### src/rtl/uart_tx_arbiter.sv
// uart_tx_arbiter
//   Shares one UART transmit line between four byte requesters. In IDLE a
//   round-robin search (starting after the last winner) picks one pending
//   requester. Its byte is captured and acknowledged, then sent as an 8N1
//   frame (start, 8 data bits LSB first, stop), each bit CLKS_PER_BIT clocks.
//
// Ports
//   clk        : system clock, rising edge
//   rst        : synchronous active-high reset
//   en         : arbitration enable, sampled only in IDLE
//   req[3:0]   : per-requester byte-pending flags
//   req_data   : byte i at req_data[8*i+7:8*i]
//   ack[3:0]   : one-cycle one-hot capture pulse
//   tx         : serial output, idles high
//   busy       : frame in progress (START/DATA/STOP)
//   active_id  : owner of the current or most recent frame
//   frame_done : one-cycle pulse in the first IDLE cycle after a frame
module uart_tx_arbiter #(
  parameter int unsigned CLKS_PER_BIT = 16
) (
  input  logic        clk,
  input  logic        rst,
  input  logic        en,
  input  logic [3:0]  req,
  input  logic [31:0] req_data,
  output logic [3:0]  ack,
  output logic        tx,
  output logic        busy,
  output logic [1:0]  active_id,
  output logic        frame_done
);

  localparam int unsigned  BW        = (CLKS_PER_BIT > 1) ? $clog2(CLKS_PER_BIT) : 1;
  localparam logic [BW-1:0] BAUD_LAST = BW'(CLKS_PER_BIT - 1);

  typedef enum logic [1:0] {IDLE, START, DATA, STOP} state_t;

  state_t        r_state, w_state_next;
  logic [BW-1:0] r_baud,  w_baud_next;
  logic [2:0]    r_bit,   w_bit_next;
  logic [7:0]    r_shift, w_shift_next;
  logic [1:0]    r_ptr,   w_ptr_next;
  logic          r_tx,    w_tx_next;
  logic [3:0]    r_ack,   w_ack_next;
  logic [1:0]    r_id,    w_id_next;
  logic          r_done,  w_done_next;

  logic          w_found;
  logic [1:0]    w_win;
  logic [1:0]    w_cand;
  logic          w_baud_wrap;

  // Search ptr+1, ptr+2, ptr+3, ptr (mod 4); first pending requester wins.
  always_comb begin : arbiter
    w_found = 1'b0;
    w_win   = r_ptr;
    w_cand  = r_ptr;
    for (int unsigned i = 1; i <= 4; i++) begin
      w_cand = r_ptr + 2'(i);
      if (!w_found && req[w_cand]) begin
        w_found = 1'b1;
        w_win   = w_cand;
      end
    end
  end

  assign w_baud_wrap = (r_baud == BAUD_LAST);

  always_comb begin : next_state
    w_state_next = r_state;
    w_baud_next  = w_baud_wrap ? '0 : r_baud + 1'b1;
    w_bit_next   = r_bit;
    w_shift_next = r_shift;
    w_ptr_next   = r_ptr;
    w_tx_next    = r_tx;
    w_ack_next   = '0;
    w_id_next    = r_id;
    w_done_next  = 1'b0;
    unique case (r_state)
      IDLE: begin
        w_tx_next   = 1'b1;
        w_baud_next = '0;
        if (en && w_found) begin
          w_ack_next   = 4'b0001 << w_win;
          w_id_next    = w_win;
          w_ptr_next   = w_win;
          w_shift_next = req_data[8*w_win +: 8];
          w_tx_next    = 1'b0;
          w_state_next = START;
        end
      end
      START: begin
        if (w_baud_wrap) begin
          w_tx_next    = r_shift[0];
          w_bit_next   = '0;
          w_state_next = DATA;
        end
      end
      DATA: begin
        if (w_baud_wrap) begin
          // r_bit wraps 7 -> 0 as the last data bit ends.
          w_bit_next = r_bit + 1'b1;
          if (r_bit == 3'd7) begin
            w_tx_next    = 1'b1;
            w_state_next = STOP;
          end else begin
            w_shift_next = r_shift >> 1;
            w_tx_next    = r_shift[1];
          end
        end
      end
      STOP: begin
        if (w_baud_wrap) begin
          w_state_next = IDLE;
          w_done_next  = 1'b1;
        end
      end
      default: w_state_next = IDLE;
    endcase
  end

  always_ff @(posedge clk) begin
    if (rst) begin
      r_state <= IDLE;
      r_baud  <= '0;
      r_bit   <= '0;
      r_shift <= '0;
      r_ptr   <= 2'd3;
      r_tx    <= 1'b1;
      r_ack   <= '0;
      r_id    <= '0;
      r_done  <= 1'b0;
    end else begin
      r_state <= w_state_next;
      r_baud  <= w_baud_next;
      r_bit   <= w_bit_next;
      r_shift <= w_shift_next;
      r_ptr   <= w_ptr_next;
      r_tx    <= w_tx_next;
      r_ack   <= w_ack_next;
      r_id    <= w_id_next;
      r_done  <= w_done_next;
    end
  end

  assign ack        = r_ack;
  assign tx         = r_tx;
  assign busy       = (r_state != IDLE);
  assign active_id  = r_id;
  assign frame_done = r_done;

endmodule

### config.mk
export PLATFORM = asap7
export DESIGN_NAME = uart_tx_arbiter
export DESIGN_NICKNAME = d
export VERILOG_FILES = /design/src/rtl/uart_tx_arbiter.sv
export SDC_FILE = /design/constraint.sdc
export NUM_CORES = 1
export LEC_CHECK = 0
export BUFFER_PORTS_ARGS = -buffer_cell BUFx4_ASAP7_75t_R
export CORE_MARGIN = 0.5
export CORE_UTILIZATION = 49
export CORNER = BC
export CTS_CLUSTER_SIZE = 25
export DETAILED_ROUTE_END_ITERATION = 8
export PLACE_DENSITY = 0.85
export SETUP_SLACK_MARGIN = 2.0
export SLEW_MARGIN = 20
export SYNTH_ARGS = -nofsm -noshare
export SYNTH_HDL_FRONTEND = slang
export SYNTH_SLANG_ARGS = --single-unit
### constraint.sdc
# times in ps, capacitances in fF
create_clock -name clk -period 170 [get_ports clk]
set_input_delay 17 -clock clk [delete_from_list [all_inputs] [get_ports clk]]
set_output_delay 17 -clock clk [all_outputs]
set_load 5 [all_outputs]
==> results.txt, run 1 <==
----------------------------------------------------
[Drt]
  Drt total wl ... 596 µm
  Drt wl/cell ... 1.71 µm
  Detailed Routing Iterations Pass 1 ... 3
  Via density per instance ... 6.81
  Detail Route Antenna Nets ... 0
  1st-iter DRT viols ... 44
  Via count of the routed design ... 2,376
  Count of unresolved DRC violations after routing ... 0

[CTS]
  H-tree lvl count ... 1
  Cell at the root of the clock tree ... BUFx2_ASAP7_75t_R
  CTS tree ... built
  Cts bufs inserted ... 3
  Clk buf depth ... 2
  Clock sink count ... 27
  Clk pin slew, worst setup/hold paths ... 35 ps
  Clock latency reported for the late side of the worst-skew pair ... 38 ps

[Worst setup path]
  Data required time at the worst endpoint ... 208 ps
  Crit path kind ... reg -> reg
  CP max FO ... 8
  Element type at the critical path start ... flip-flop
  Crit. End Element ... flip-flop
  Worst Path Arrival ... 224 ps

[Global routing]
  Maximum number of pins on one net before global-route repair ... 18
  Residual overflow from global routing ... 0
  First-pass GRT wire length ... 971 µm
  All-layer global routing usage ... 0.108
  Via count of the first global-routing pass ... 2,270

[Synthesis]
  Synthesized netlist net count ... 252
  Fraction of the yosys area taken by sequential cells ... 0.299
  Count leader, synth ... DFFHQNx1_ASAP7_75t_R
  Warnings from Yosys ... 1
  Top cell type's share of synthesized area ... 0.299
  Most area-hungry cell type in the Yosys netlist ... DFFHQNx1_ASAP7_75t_R
  Gate Count Post-Synth ... 213
  Cells taking the most area after synthesis ... DFFHQNx1_ASAP7_75t_R (30%), OA211x2_ASAP7_75t_R (6.7%), AO21x1_ASAP7_75t_R (5.7%)
  Share of synthesized registers carrying an async set or reset ... 0
  Leading post-synthesis cells by instance count ... DFFHQNx1_ASAP7_75t_R (27), INVx1_ASAP7_75t_R (20), AO21x1_ASAP7_75t_R (17), OA211x2_ASAP7_75t_R (15)
  Dominant register cell in the synthesized netlist ... DFFHQNx1_ASAP7_75t_R
  Unique masters post-synth ... 32
  Mapped cell area ... 26.3 µm²
  FF+latch count, synth ... 27
  Mean instance size in the synthesized netlist ... 0.123 µm²

[Timing]
  Final period demand of the worst path ... 186 ps
  Max Clk Rate ... 5370 MHz
  Minimum setup slack in the final design ... -16.4 ps
  Count of final hold-check violations ... 0
  Worst relative slew slack ... 0.890
  Worst-Margin Slew ... 35.1 ps
  Unrepaired setup endpoints after global routing ... true
  Number of setup violations in the final report ... 12
  Final slew viol count ... 0
  Clock skew after layout ... 4.17 ps
  Fraction of the cycle the final worst path needs ... 1.10

[Final layout]
  Final non-filler cell total ... 349
  Share of post-route cells with drive strength above 1 ... 0.549
  Count of fill cells added during filler insertion ... 236
  Final std cell area, no fill ... 36.8 µm²
  N_diodes ... 0
  Growth of design area from synthesis to finish ... 40.0%
  Nets ... 337

[Die]
  Area of the core ... 50.8 µm²
  Die width ... 8.33 µm
  Number of primary I/O pins ... 48
  Die H ... 8.33 µm
  Row count ... 26
  Die outline area ... 69.3 µm²
  Initial Utilization ... 0.518

[Run status]
  Violations in the final reports ... negative setup slack
  Run status ... finished with violations

[Place]
  Post-placement worst setup slack ... -19.8 ps
  Placed Cells ... 331
  Area after detailed placement ... 34.5 µm²
  Final GP Congestion ... 0.511
  Post-DP HPWL ... 413 µm
  Number of input and output port buffers inserted ... 47

[Power and ir drop]
  Static leakage power ... 26.4 nW
  Peak ir drop on the vdd network ... 7.13 mV
  Total power ... 0.000670 W
  P per Cell Area ... 18,200 nW/µm²

[Min path]
  Tightest Hold Check Type ... in -> reg

[Flow run]
  Maxcap violations ... 0

----------------------------------------------------
## routing by layer
layer	track usage	vias to the layer above	routed length (µm)
M1	-	943	-
M6	0	0	0
M7	0	-	0
M2	0.243	1243	211
M4	0.0202	28	59
M3	0.235	162	311
M5	0.0186	0	14
## repair_timing
item	4_1_cts	5_1_grt
gates resized for setup	18	9
gates cloned	3	0
setup endpoints to repair	13	17
pin swaps	11	10
hold buffers	1	0
endpoints found under the hold margin	2	0
setup buffers	8	2
## worst max-delay path: stages, from the launching register on
cell	delay [ps]
DFFHQNx2_ASAP7_75t_R	54
NAND2x1_ASAP7_75t_R	14
OA21x2_ASAP7_75t_R	19
OAI21x1_ASAP7_75t_R	10
BUFx3_ASAP7_75t_R	20
OR4x1_ASAP7_75t_R	28
OA221x2_ASAP7_75t_R	19
OA211x2_ASAP7_75t_R	22
## power breakdown
group / internal [W] / switching [W] / total, W
combinational: 0.000165 / 0.000124 / 0.000289
sequential: 0.000263 / 0.0000119 / 0.000275
clock: 0.0000318 / 0.0000742 / 0.000106
## final cells by class
cell class | count | area (µm²) | area share
Multi-Input combinational cell | 151 | 16.5 | 0.449
Timing Repair Buffer | 94 | 9.55 | 0.259
Sequential cell | 27 | 7.89 | 0.214
Tap cell | 52 | 1.52 | 0.0412
Inverter | 21 | 1.04 | 0.0281
Clock buffer | 4 | 0.292 | 0.00792
## cells by family after synthesis
logic type,Yosys count,synth area share
AO/OA/AOI/OAI,74,0.335
AND/OR/NAND/NOR,74,0.267
buffers and inverters,35,0.0809
flip-flops,27,0.299
XOR/XNOR,2,0.0122
adder cells (fa/ha/maj),1,0.00499
## state kept, by name, summed over array words and instances, names as in the netlist
register    flops
r_ptr           2
r_state         2
r_baud          4
r_bit           3
tx              1
r_shift         8
ack             4
frame_done      1
active_id       2
## placed cells by master, fill, tap and decap left out, types with 2 or more instances in the layout
| master | count |
|---|---|
| INVx2_ASAP7_75t_R | 2 |
| AND3x1_ASAP7_75t_R | 12 |
| AND2x2_ASAP7_75t_R | 11 |
| BUFx2_ASAP7_75t_R | 7 |
| OA211x2_ASAP7_75t_R | 15 |
| DFFHQNx1_ASAP7_75t_R | 26 |
| AOI22x1_ASAP7_75t_R | 2 |
| BUFx3_ASAP7_75t_R | 35 |
| NOR2x1_ASAP7_75t_R | 7 |
| NAND2x1_ASAP7_75t_R | 10 |
| OA221x2_ASAP7_75t_R | 6 |
| OR2x2_ASAP7_75t_R | 3 |
| OAI21x1_ASAP7_75t_R | 10 |
| AND2x4_ASAP7_75t_R | 3 |
| AO32x1_ASAP7_75t_R | 6 |
| INVx1_ASAP7_75t_R | 17 |
| OR4x1_ASAP7_75t_R | 10 |
| BUFx4_ASAP7_75t_R | 46 |
| BUFx6f_ASAP7_75t_R | 9 |
| NAND2x2_ASAP7_75t_R | 2 |
| AO21x1_ASAP7_75t_R | 17 |
| XOR2x2_ASAP7_75t_R | 2 |
| NAND3x1_ASAP7_75t_R | 3 |
| OA21x2_ASAP7_75t_R | 11 |
| OR3x1_ASAP7_75t_R | 9 |
| AOI21x1_ASAP7_75t_R | 2 |
## per-stage QoR
stage | TNS (ps) | util | hold WS (ps)
CTS | -147 | 0.717 | 5.81
detailed placement | -177 | 0.680 | 37.6
global route | -207 | 0.725 | 5.81
finish | -159 | 0.725 | 5.64
global placement | -143 | 0.680 | 37.3
floorplan | -197 | - | 33.7
## path summary, 6_finish.rpt
check	to	slack, ps	start	cells past startpoint
worst max-delay path	r_shift[1]	-16	r_ptr[0]	7
worst max register to register	r_shift[1]	-16	r_ptr[0]	7
worst min register to register	active_id[1]	48	active_id[1]	2
worst min-delay path	r_state[0]	6	rst	3
Note: power is estimated with default switching activity, not from simulation.
==> run 2, diff against run 1 <==
- SKIP_LAST_GASP: unset -> 1
- SLEW_MARGIN: 20 -> 5
==> run 2 against run 1 <==
The run still ends with negative setup slack unresolved. Power shrank 0.31%. Global-route usage shrank 0.076 points. Critical endpoint is now r_shift[6]. Non-clock buffer count grew 1.
==> results.txt, run 2 (synthesized netlist as in run 1, its figures left out) <==
----------------------------------------------------
[Min path]
  Hold Path Stages ... 3
  Tightest Hold Check Type ... in -> reg
  Min-delay src ... rst
  Worst-case hold path end point ... r_state[0]

[Worst setup path]
  Data required time at the worst endpoint ... 207 ps
  Cell class contributing the biggest share of worst-path delay ... compound AO/OA/AOI/OAI gates
  Worst stage delay on the critical path ... 53 ps
  Startpoint of the worst-slack reg-to-reg timing path ... r_ptr[0]
  CP max FO ... 12
  Library cell contributing the largest single delay on the critical path ... DFFHQNx2_ASAP7_75t_R
  Instance count on the critical path ... 6
  Critical path buffers and inverters ... 1
  Capturing point of the worst reg2reg path ... r_shift[6]
  Internal reg-to-reg setup slack ... -18 ps
  Worst Path Arrival ... 225 ps
  Element type at the critical path start ... flip-flop
  Crit. End Element ... flip-flop
  Worst path cell trace ... BUFx3 > AOI22x1 > OR2x4 > AND2x4 > OA221x2 > OA211x2
  Crit path kind ... reg -> reg
  R2R depth ... 6

[Timing]
  Fraction of the cycle the final worst path needs ... 1.11
  Worst-Margin Slew ... 36.4 ps
  Worst relative slew slack ... 0.886
  Unrepaired setup endpoints after global routing ... true
  Number of setup violations in the final report ... 11
  Count of final hold-check violations ... 0
  Max Clk Rate ... 5310 MHz
  Final period demand of the worst path ... 188 ps
  Clock skew after layout ... 4.75 ps
  Minimum setup slack in the final design ... -18.3 ps
  Final slew viol count ... 0
  Worst hold slack ... 4.86 ps

[Drt]
  Routed length on M4 ... 56 µm
  Routed M3 length ... 289 µm
  Drt wl/cell ... 1.63 µm
  Via density per instance ... 6.77
  1st-iter DRT viols ... 48
  Drt total wl ... 570 µm
  Detail Route Antenna Nets ... 0
  Detailed Routing Iterations Pass 1 ... 4
  M2 Routed Length ... 207 µm
  Uppermost routed layer ... M5
  Via count of the routed design ... 2,370
  Count of unresolved DRC violations after routing ... 0

[Flow run]
  Maxcap violations ... 0

[Die]
  Die H ... 8.33 µm
  Initial Utilization ... 0.518
  Die outline area ... 69.3 µm²
  Area of the core ... 50.8 µm²
  Row count ... 26
  Number of primary I/O pins ... 48
  Die width ... 8.33 µm

[CTS]
  Cts bufs inserted ... 3
  Clk buf depth ... 2
  Cell at the root of the clock tree ... BUFx2_ASAP7_75t_R
  Clk pin slew, worst setup/hold paths ... 36 ps
  CTS tree ... built
  Clock latency reported for the late side of the worst-skew pair ... 38 ps
  H-tree lvl count ... 1
  Clock sink count ... 27

[Power and ir drop]
  Relative contribution of the clock network to total power ... 0.158
  Net switching share of the total power ... 0.312
  P per Cell Area ... 18,200 nW/µm²
  Internal power summed over all cells ... 0.000459 W
  Static leakage power ... 26.3 nW
  Part of the total power dissipated in combinational logic ... 0.431
  Power dissipated by switching net loads ... 0.000208 W
  Relative contribution of sequential cells to total power ... 0.411
  Peak ir drop on the vdd network ... 7.13 mV

[Global routing]
  First-pass GRT wire length ... 963 µm
  Residual overflow from global routing ... 0
  Via count of the first global-routing pass ... 2,254
  All-layer global routing usage ... 0.107
  Maximum number of pins on one net before global-route repair ... 18

[Final layout]
  Most common cell after layout, fill and taps aside ... BUFx4_ASAP7_75t_R
  N_diodes ... 0
  Final non-filler cell total ... 350
  Nets ... 338
  Commonest cells after routing, fill and taps aside ... BUFx4_ASAP7_75t_R (46), BUFx3_ASAP7_75t_R (38), DFFHQNx1_ASAP7_75t_R (26)
  Share of post-route cells with drive strength above 1 ... 0.550
  Reg with most FFs ... r_shift
  Growth of design area from synthesis to finish ... 39.8%
  Flip-flop count of the largest register, all copies and words added ... 8

[Place]
  Number of input and output port buffers inserted ... 47
  Post-placement worst setup slack ... -19.8 ps
  Final GP Congestion ... 0.511
  Post-DP HPWL ... 413 µm
  Placed Cells ... 331

[Run status]
  Run status ... finished with violations
  Violations in the final reports ... negative setup slack

----------------------------------------------------
-- run 2: cell types whose count changed in the layout (fill, tap and decap cells not counted), sizes merged --
cell  change
BUF       +1
-- run 2: power groups by stage --
stage	clock, W	combinational, W	sequential [W]
after CTS	0.000104	0.000281	0.000275
after floorplan	0	0.000190	0.000284
after global placement	0	0.000264	0.000283
after detailed placement	0	0.000265	0.000284
after global routing	0.000111	0.000297	0.000276
final	0.000106	0.000287	0.000275
-- run 2: what timing repair did --
| action | in CTS | in global routing |
|---|---|---|
| endpoints found under the hold margin | 2 | 0 |
| resized for setup | 15 | 4 |
| hold buffers | 1 | 0 |
| gates cloned | 3 | 0 |
| pin swaps | 7 | 11 |
| setup buffers | 8 | 6 |
| endpoints found under the setup margin | 13 | 18 |
-- run 2: metrics by stage --
step                      total power [W]   util  instance area, µm²  setup TNS [ps]
after floorplan                  0.000475      -                26.4            -197
final                            0.000667  0.724                36.8            -172
after global placement           0.000547  0.680                34.5            -143
after detailed placement         0.000549  0.680                34.5            -177
after CTS                        0.000660  0.716                36.3            -147
after global routing             0.000683  0.724                36.8            -205
-- run 2: layout make-up --
cell class / instances / area [µm²]
Timing Repair Buffer: 95 / 9.52
Sequential cell: 27 / 7.89
Multi-Input combinational cell: 151 / 16.5
Inverter: 21 / 1.01
Fill cell: 238 / 14.0
Clock buffer: 4 / 0.292
Tap cell: 52 / 1.52
-- run 2: metal layers --
metal | vias to the layer above | global-route usage
M7 | - | 0
M4 | 31 | 0.0202
M6 | 0 | 0
M5 | 0 | 0.0186
M1 | 945 | -
M2 | 1248 | 0.242
M3 | 146 | 0.233
-- run 2: worst max path at each step --
stage | start | slack (ps) | end
after global routing | r_ptr[0] | -22 | r_shift[1]
after global placement | r_ptr[0] | -17 | r_shift[2]
after detailed placement | r_ptr[0] | -20 | r_shift[2]
after CTS | r_ptr[0] | -17 | r_shift[1]
after floorplan | r_ptr[1] | -26 | r_shift[1]
final | r_ptr[0] | -18 | r_shift[6]
-- run 2: worst register-to-register path: stages (launching register included) --
cell and delay (ps):
DFFHQNx2_ASAP7_75t_R 53, BUFx3_ASAP7_75t_R 17, AOI22x1_ASAP7_75t_R 11, OR2x4_ASAP7_75t_R 32, AND2x4_ASAP7_75t_R 25, OA221x2_ASAP7_75t_R 28
OA211x2_ASAP7_75t_R 22
==> run 3, diff against run 2 <==
- ABC_AREA: unset -> 1
- CORE_UTILIZATION: 49 -> 51
- PLACE_DENSITY: 0.85 -> 0.87
==> run 3 against run 2 <==
The flow still finishes with violations (negative setup slack). Clock power increased by 74%. Sequential cell count unchanged. Via count up 6.8%. Critical path depth increased by 5. Worst hold slack worse by 2.5 ps. Sequential power is 38% higher. Wire length up 15%. Setup slack lost 49 ps. Critical path type unchanged. Largest cell class unchanged.
==> results.txt, run 3 <==
----------------------------------------------------
[Place]
  Number of input and output port buffers inserted ... 47
  Post-placement worst setup slack ... -63.6 ps
  Final GP Congestion ... 0.520
  Area after detailed placement ... 41.1 µm²
  Post-DP HPWL ... 485 µm

[Synthesis]
  Mean instance size in the synthesized netlist ... 0.118 µm²
  Top cell type's share of synthesized area ... 0.252
  Unique masters post-synth ... 30
  Count leader, synth ... NAND2x1_ASAP7_75t_R
  FF+latch count, synth ... 27
  Fraction of the yosys area taken by sequential cells ... 0.252
  Most area-hungry cell type in the Yosys netlist ... DFFHQNx1_ASAP7_75t_R
  Synthesized netlist net count ... 304
  Warnings from Yosys ... 1
  Gate Count Post-Synth ... 265
  Cells taking the most area after synthesis ... DFFHQNx1_ASAP7_75t_R (25%), NAND2x1_ASAP7_75t_R (13%), AOI21x1_ASAP7_75t_R (12%)
  Share of synthesized registers carrying an async set or reset ... 0
  Mapped cell area ... 31.2 µm²
  Dominant register cell in the synthesized netlist ... DFFHQNx1_ASAP7_75t_R
  Leading post-synthesis cells by instance count ... NAND2x1_ASAP7_75t_R (45), INVx1_ASAP7_75t_R (42), AOI21x1_ASAP7_75t_R (31), DFFHQNx1_ASAP7_75t_R (27), OAI21x1_ASAP7_75t_R (20)

[Timing]
  Worst-Margin Slew ... 66.4 ps
  Final period demand of the worst path ... 237 ps
  Minimum setup slack in the final design ... -66.8 ps
  Count of final hold-check violations ... 0
  Fraction of the cycle the final worst path needs ... 1.39
  Unrepaired setup endpoints after global routing ... true
  Worst relative slew slack ... 0.792
  Clock skew after layout ... 4.73 ps
  Number of setup violations in the final report ... 18
  Max Clk Rate ... 4220 MHz
  Final slew viol count ... 0

[Die]
  Number of primary I/O pins ... 48
  Area of the core ... 58.8 µm²
  Die outline area ... 77.9 µm²
  Die width ... 8.83 µm
  Row count ... 28
  Initial Utilization ... 0.531
  Die H ... 8.83 µm

[Global routing]
  Maximum number of pins on one net before global-route repair ... 17
  Residual overflow from global routing ... 0
  All-layer global routing usage ... 0.108
  Via count of the first global-routing pass ... 2,534
  First-pass GRT wire length ... 1100 µm

[Final layout]
  N_diodes ... 0
  Commonest cells after routing, fill and taps aside ... BUFx4_ASAP7_75t_R (47), INVx1_ASAP7_75t_R (35), BUFx3_ASAP7_75t_R (34)
  Share of post-route cells with drive strength above 1 ... 0.449
  Register cell area after layout ... 7.89 µm²
  Growth of design area from synthesis to finish ... 43.1%
  Nets ... 401
  Count of fill cells added during filler insertion ... 237
  Final std cell area, no fill ... 44.7 µm²
  Reg with most FFs ... r_shift
  Flip-flop count of the largest register, all copies and words added ... 8
  Area taken by multi-input logic gates ... 21.7 µm²
  Most common cell after layout, fill and taps aside ... BUFx4_ASAP7_75t_R

[CTS]
  Clk buf depth ... 2
  Clock sink count ... 27
  Cts bufs inserted ... 3
  Clk pin slew, worst setup/hold paths ... 39 ps
  Cell at the root of the clock tree ... BUFx2_ASAP7_75t_R
  H-tree lvl count ... 1
  Clock latency reported for the late side of the worst-skew pair ... 40 ps
  CTS tree ... built

[Worst setup path]
  Library cell contributing the largest single delay on the critical path ... DFFHQNx1_ASAP7_75t_R
  Most common cell on crit path ... OAI21x1_ASAP7_75t_R
  Critical path buffers and inverters ... 3
  Cell class contributing the biggest share of worst-path delay ... compound AO/OA/AOI/OAI gates
  Worst Path Arrival ... 268 ps
  CP max FO ... 7
  Worst path cell trace ... BUFx6f > XOR2x1 > OAI21x1 > NAND2x2 > BUFx3 > OR3x1 > OAI21x1 > BUFx6f > AOI21x1 > OAI21x1 > AOI21x1
  Element type at the critical path start ... flip-flop
  Crit. End Element ... flip-flop
  Data required time at the worst endpoint ... 201 ps
  Crit path kind ... reg -> reg
  Worst stage delay on the critical path ... 47 ps

[Min path]
  Tightest Hold Check Type ... in -> reg

[Drt]
  Drt wl/cell ... 1.57 µm
  Drt total wl ... 655 µm
  Detail Route Antenna Nets ... 0
  1st-iter DRT viols ... 20
  Via density per instance ... 6.07
  Detailed Routing Iterations Pass 1 ... 4
  Via count of the routed design ... 2,531
  Count of unresolved DRC violations after routing ... 0

[Flow run]
  Maxcap violations ... 0

[Power and ir drop]
  Static leakage power ... 31.3 nW
  P per Cell Area ... 53,900 nW/µm²
  Total power ... 0.00241 W
  Peak ir drop on the vdd network ... 19.2 mV

[Run status]
  Run status ... finished with violations
  Violations in the final reports ... negative setup slack

----------------------------------------------------
[run 3: cell types whose count changed in the layout (fill, tap and decap cells not counted), sizes merged, moves of 6 or more]
| cell | before | now |
|---|---|---|
| NAND2 | 12 | 52 |
| AOI21 | 2 | 31 |
| INV | 21 | 43 |
| NAND3 | 3 | 17 |
| OA211 | 15 | 3 |
| NOR2 | 8 | 18 |
| OAI21 | 10 | 20 |
| OR4 | 10 | 0 |
| AND2 | 14 | 6 |
| AO21 | 18 | 11 |
| OR3 | 9 | 2 |
| BUF | 99 | 105 |
| OA221 | 6 | 0 |
[run 3: metrics by stage]
step	cells	util	setup TNS [ps]	hold slack [ps]
finish	417	0.760	-1004	2.39
global route	417	0.760	-1119	1.45
detailed placement	399	0.699	-928	36.0
floorplan	265	-	-892	24.7
global placement	399	0.699	-851	35.8
CTS	409	0.738	-844	2.56
[run 3: final timing paths]
kind | start | endpoint | slack, ps | cells past startpoint
hold / removal | rst | r_shift[0] | 2 | 3
setup reg to reg | r_ptr[0] | r_shift[4] | -67 | 11
setup / recovery | r_ptr[0] | r_shift[4] | -67 | 11
hold reg to reg | active_id[0] | active_id[0] | 46 | 2
[run 3: cell type report]
type | count | share of cell area
well taps | 56 | 0.0365
flip-flops and latches | 27 | 0.176
repair buffers | 101 | 0.239
inverters | 43 | 0.0476
multi-input cells | 186 | 0.486
clock buffers | 4 | 0.0147
[run 3: worst register-to-register path: stages (launching register included)]
cell	delay (ps)
DFFHQNx1_ASAP7_75t_R	47
BUFx6f_ASAP7_75t_R	20
XOR2x1_ASAP7_75t_R	28
OAI21x1_ASAP7_75t_R	22
NAND2x2_ASAP7_75t_R	18
BUFx3_ASAP7_75t_R	16
OR3x1_ASAP7_75t_R	14
OAI21x1_ASAP7_75t_R	12
BUFx6f_ASAP7_75t_R	18
AOI21x1_ASAP7_75t_R	16
OAI21x1_ASAP7_75t_R	10
AOI21x1_ASAP7_75t_R	9
[run 3: kinds of logic (layout without fill, tap and decap cells)]
logic type | count (synthesis) | after routing | share of synthesized area
AND/OR/NAND/NOR | 107 | 108 | 0.361
AO/OA/AOI/OAI | 76 | 76 | 0.274
buffers and inverters | 53 | 148 | 0.102
flip-flops | 27 | 27 | 0.252
XOR/XNOR | 2 | 2 | 0.0107
[run 3: routing by layer]
metal | wire length (µm) | global-route usage | share of wire | vias up
M1 | - | - | - | 1048
M6 | 0 | 0 | 0 | 0
M4 | 52 | 0.0123 | 0.079 | 34
M2 | 225 | 0.245 | 0.34 | 1303
M3 | 351 | 0.232 | 0.54 | 146
M7 | 0 | 0 | 0 | -
M5 | 26 | 0.0279 | 0.040 | 0
[run 3: timing repair]
| item | CTS | global route |
|---|---|---|
| endpoints found under the hold margin | 2 | 0 |
| hold buffers | 2 | 0 |
| cloned | 2 | 2 |
| setup buffers | 2 | 6 |
| setup endpoints to repair | 19 | 22 |
| gates resized for setup | 22 | 14 |
| pin swaps | 11 | 25 |
[run 3: power by group]
group / switching, W / total (W) / internal [W]
combinational: 0.00107 / 0.00185 / 0.000780
clock: 0.0000808 / 0.000184 / 0.000103
sequential: 0.0000337 / 0.000379 / 0.000345
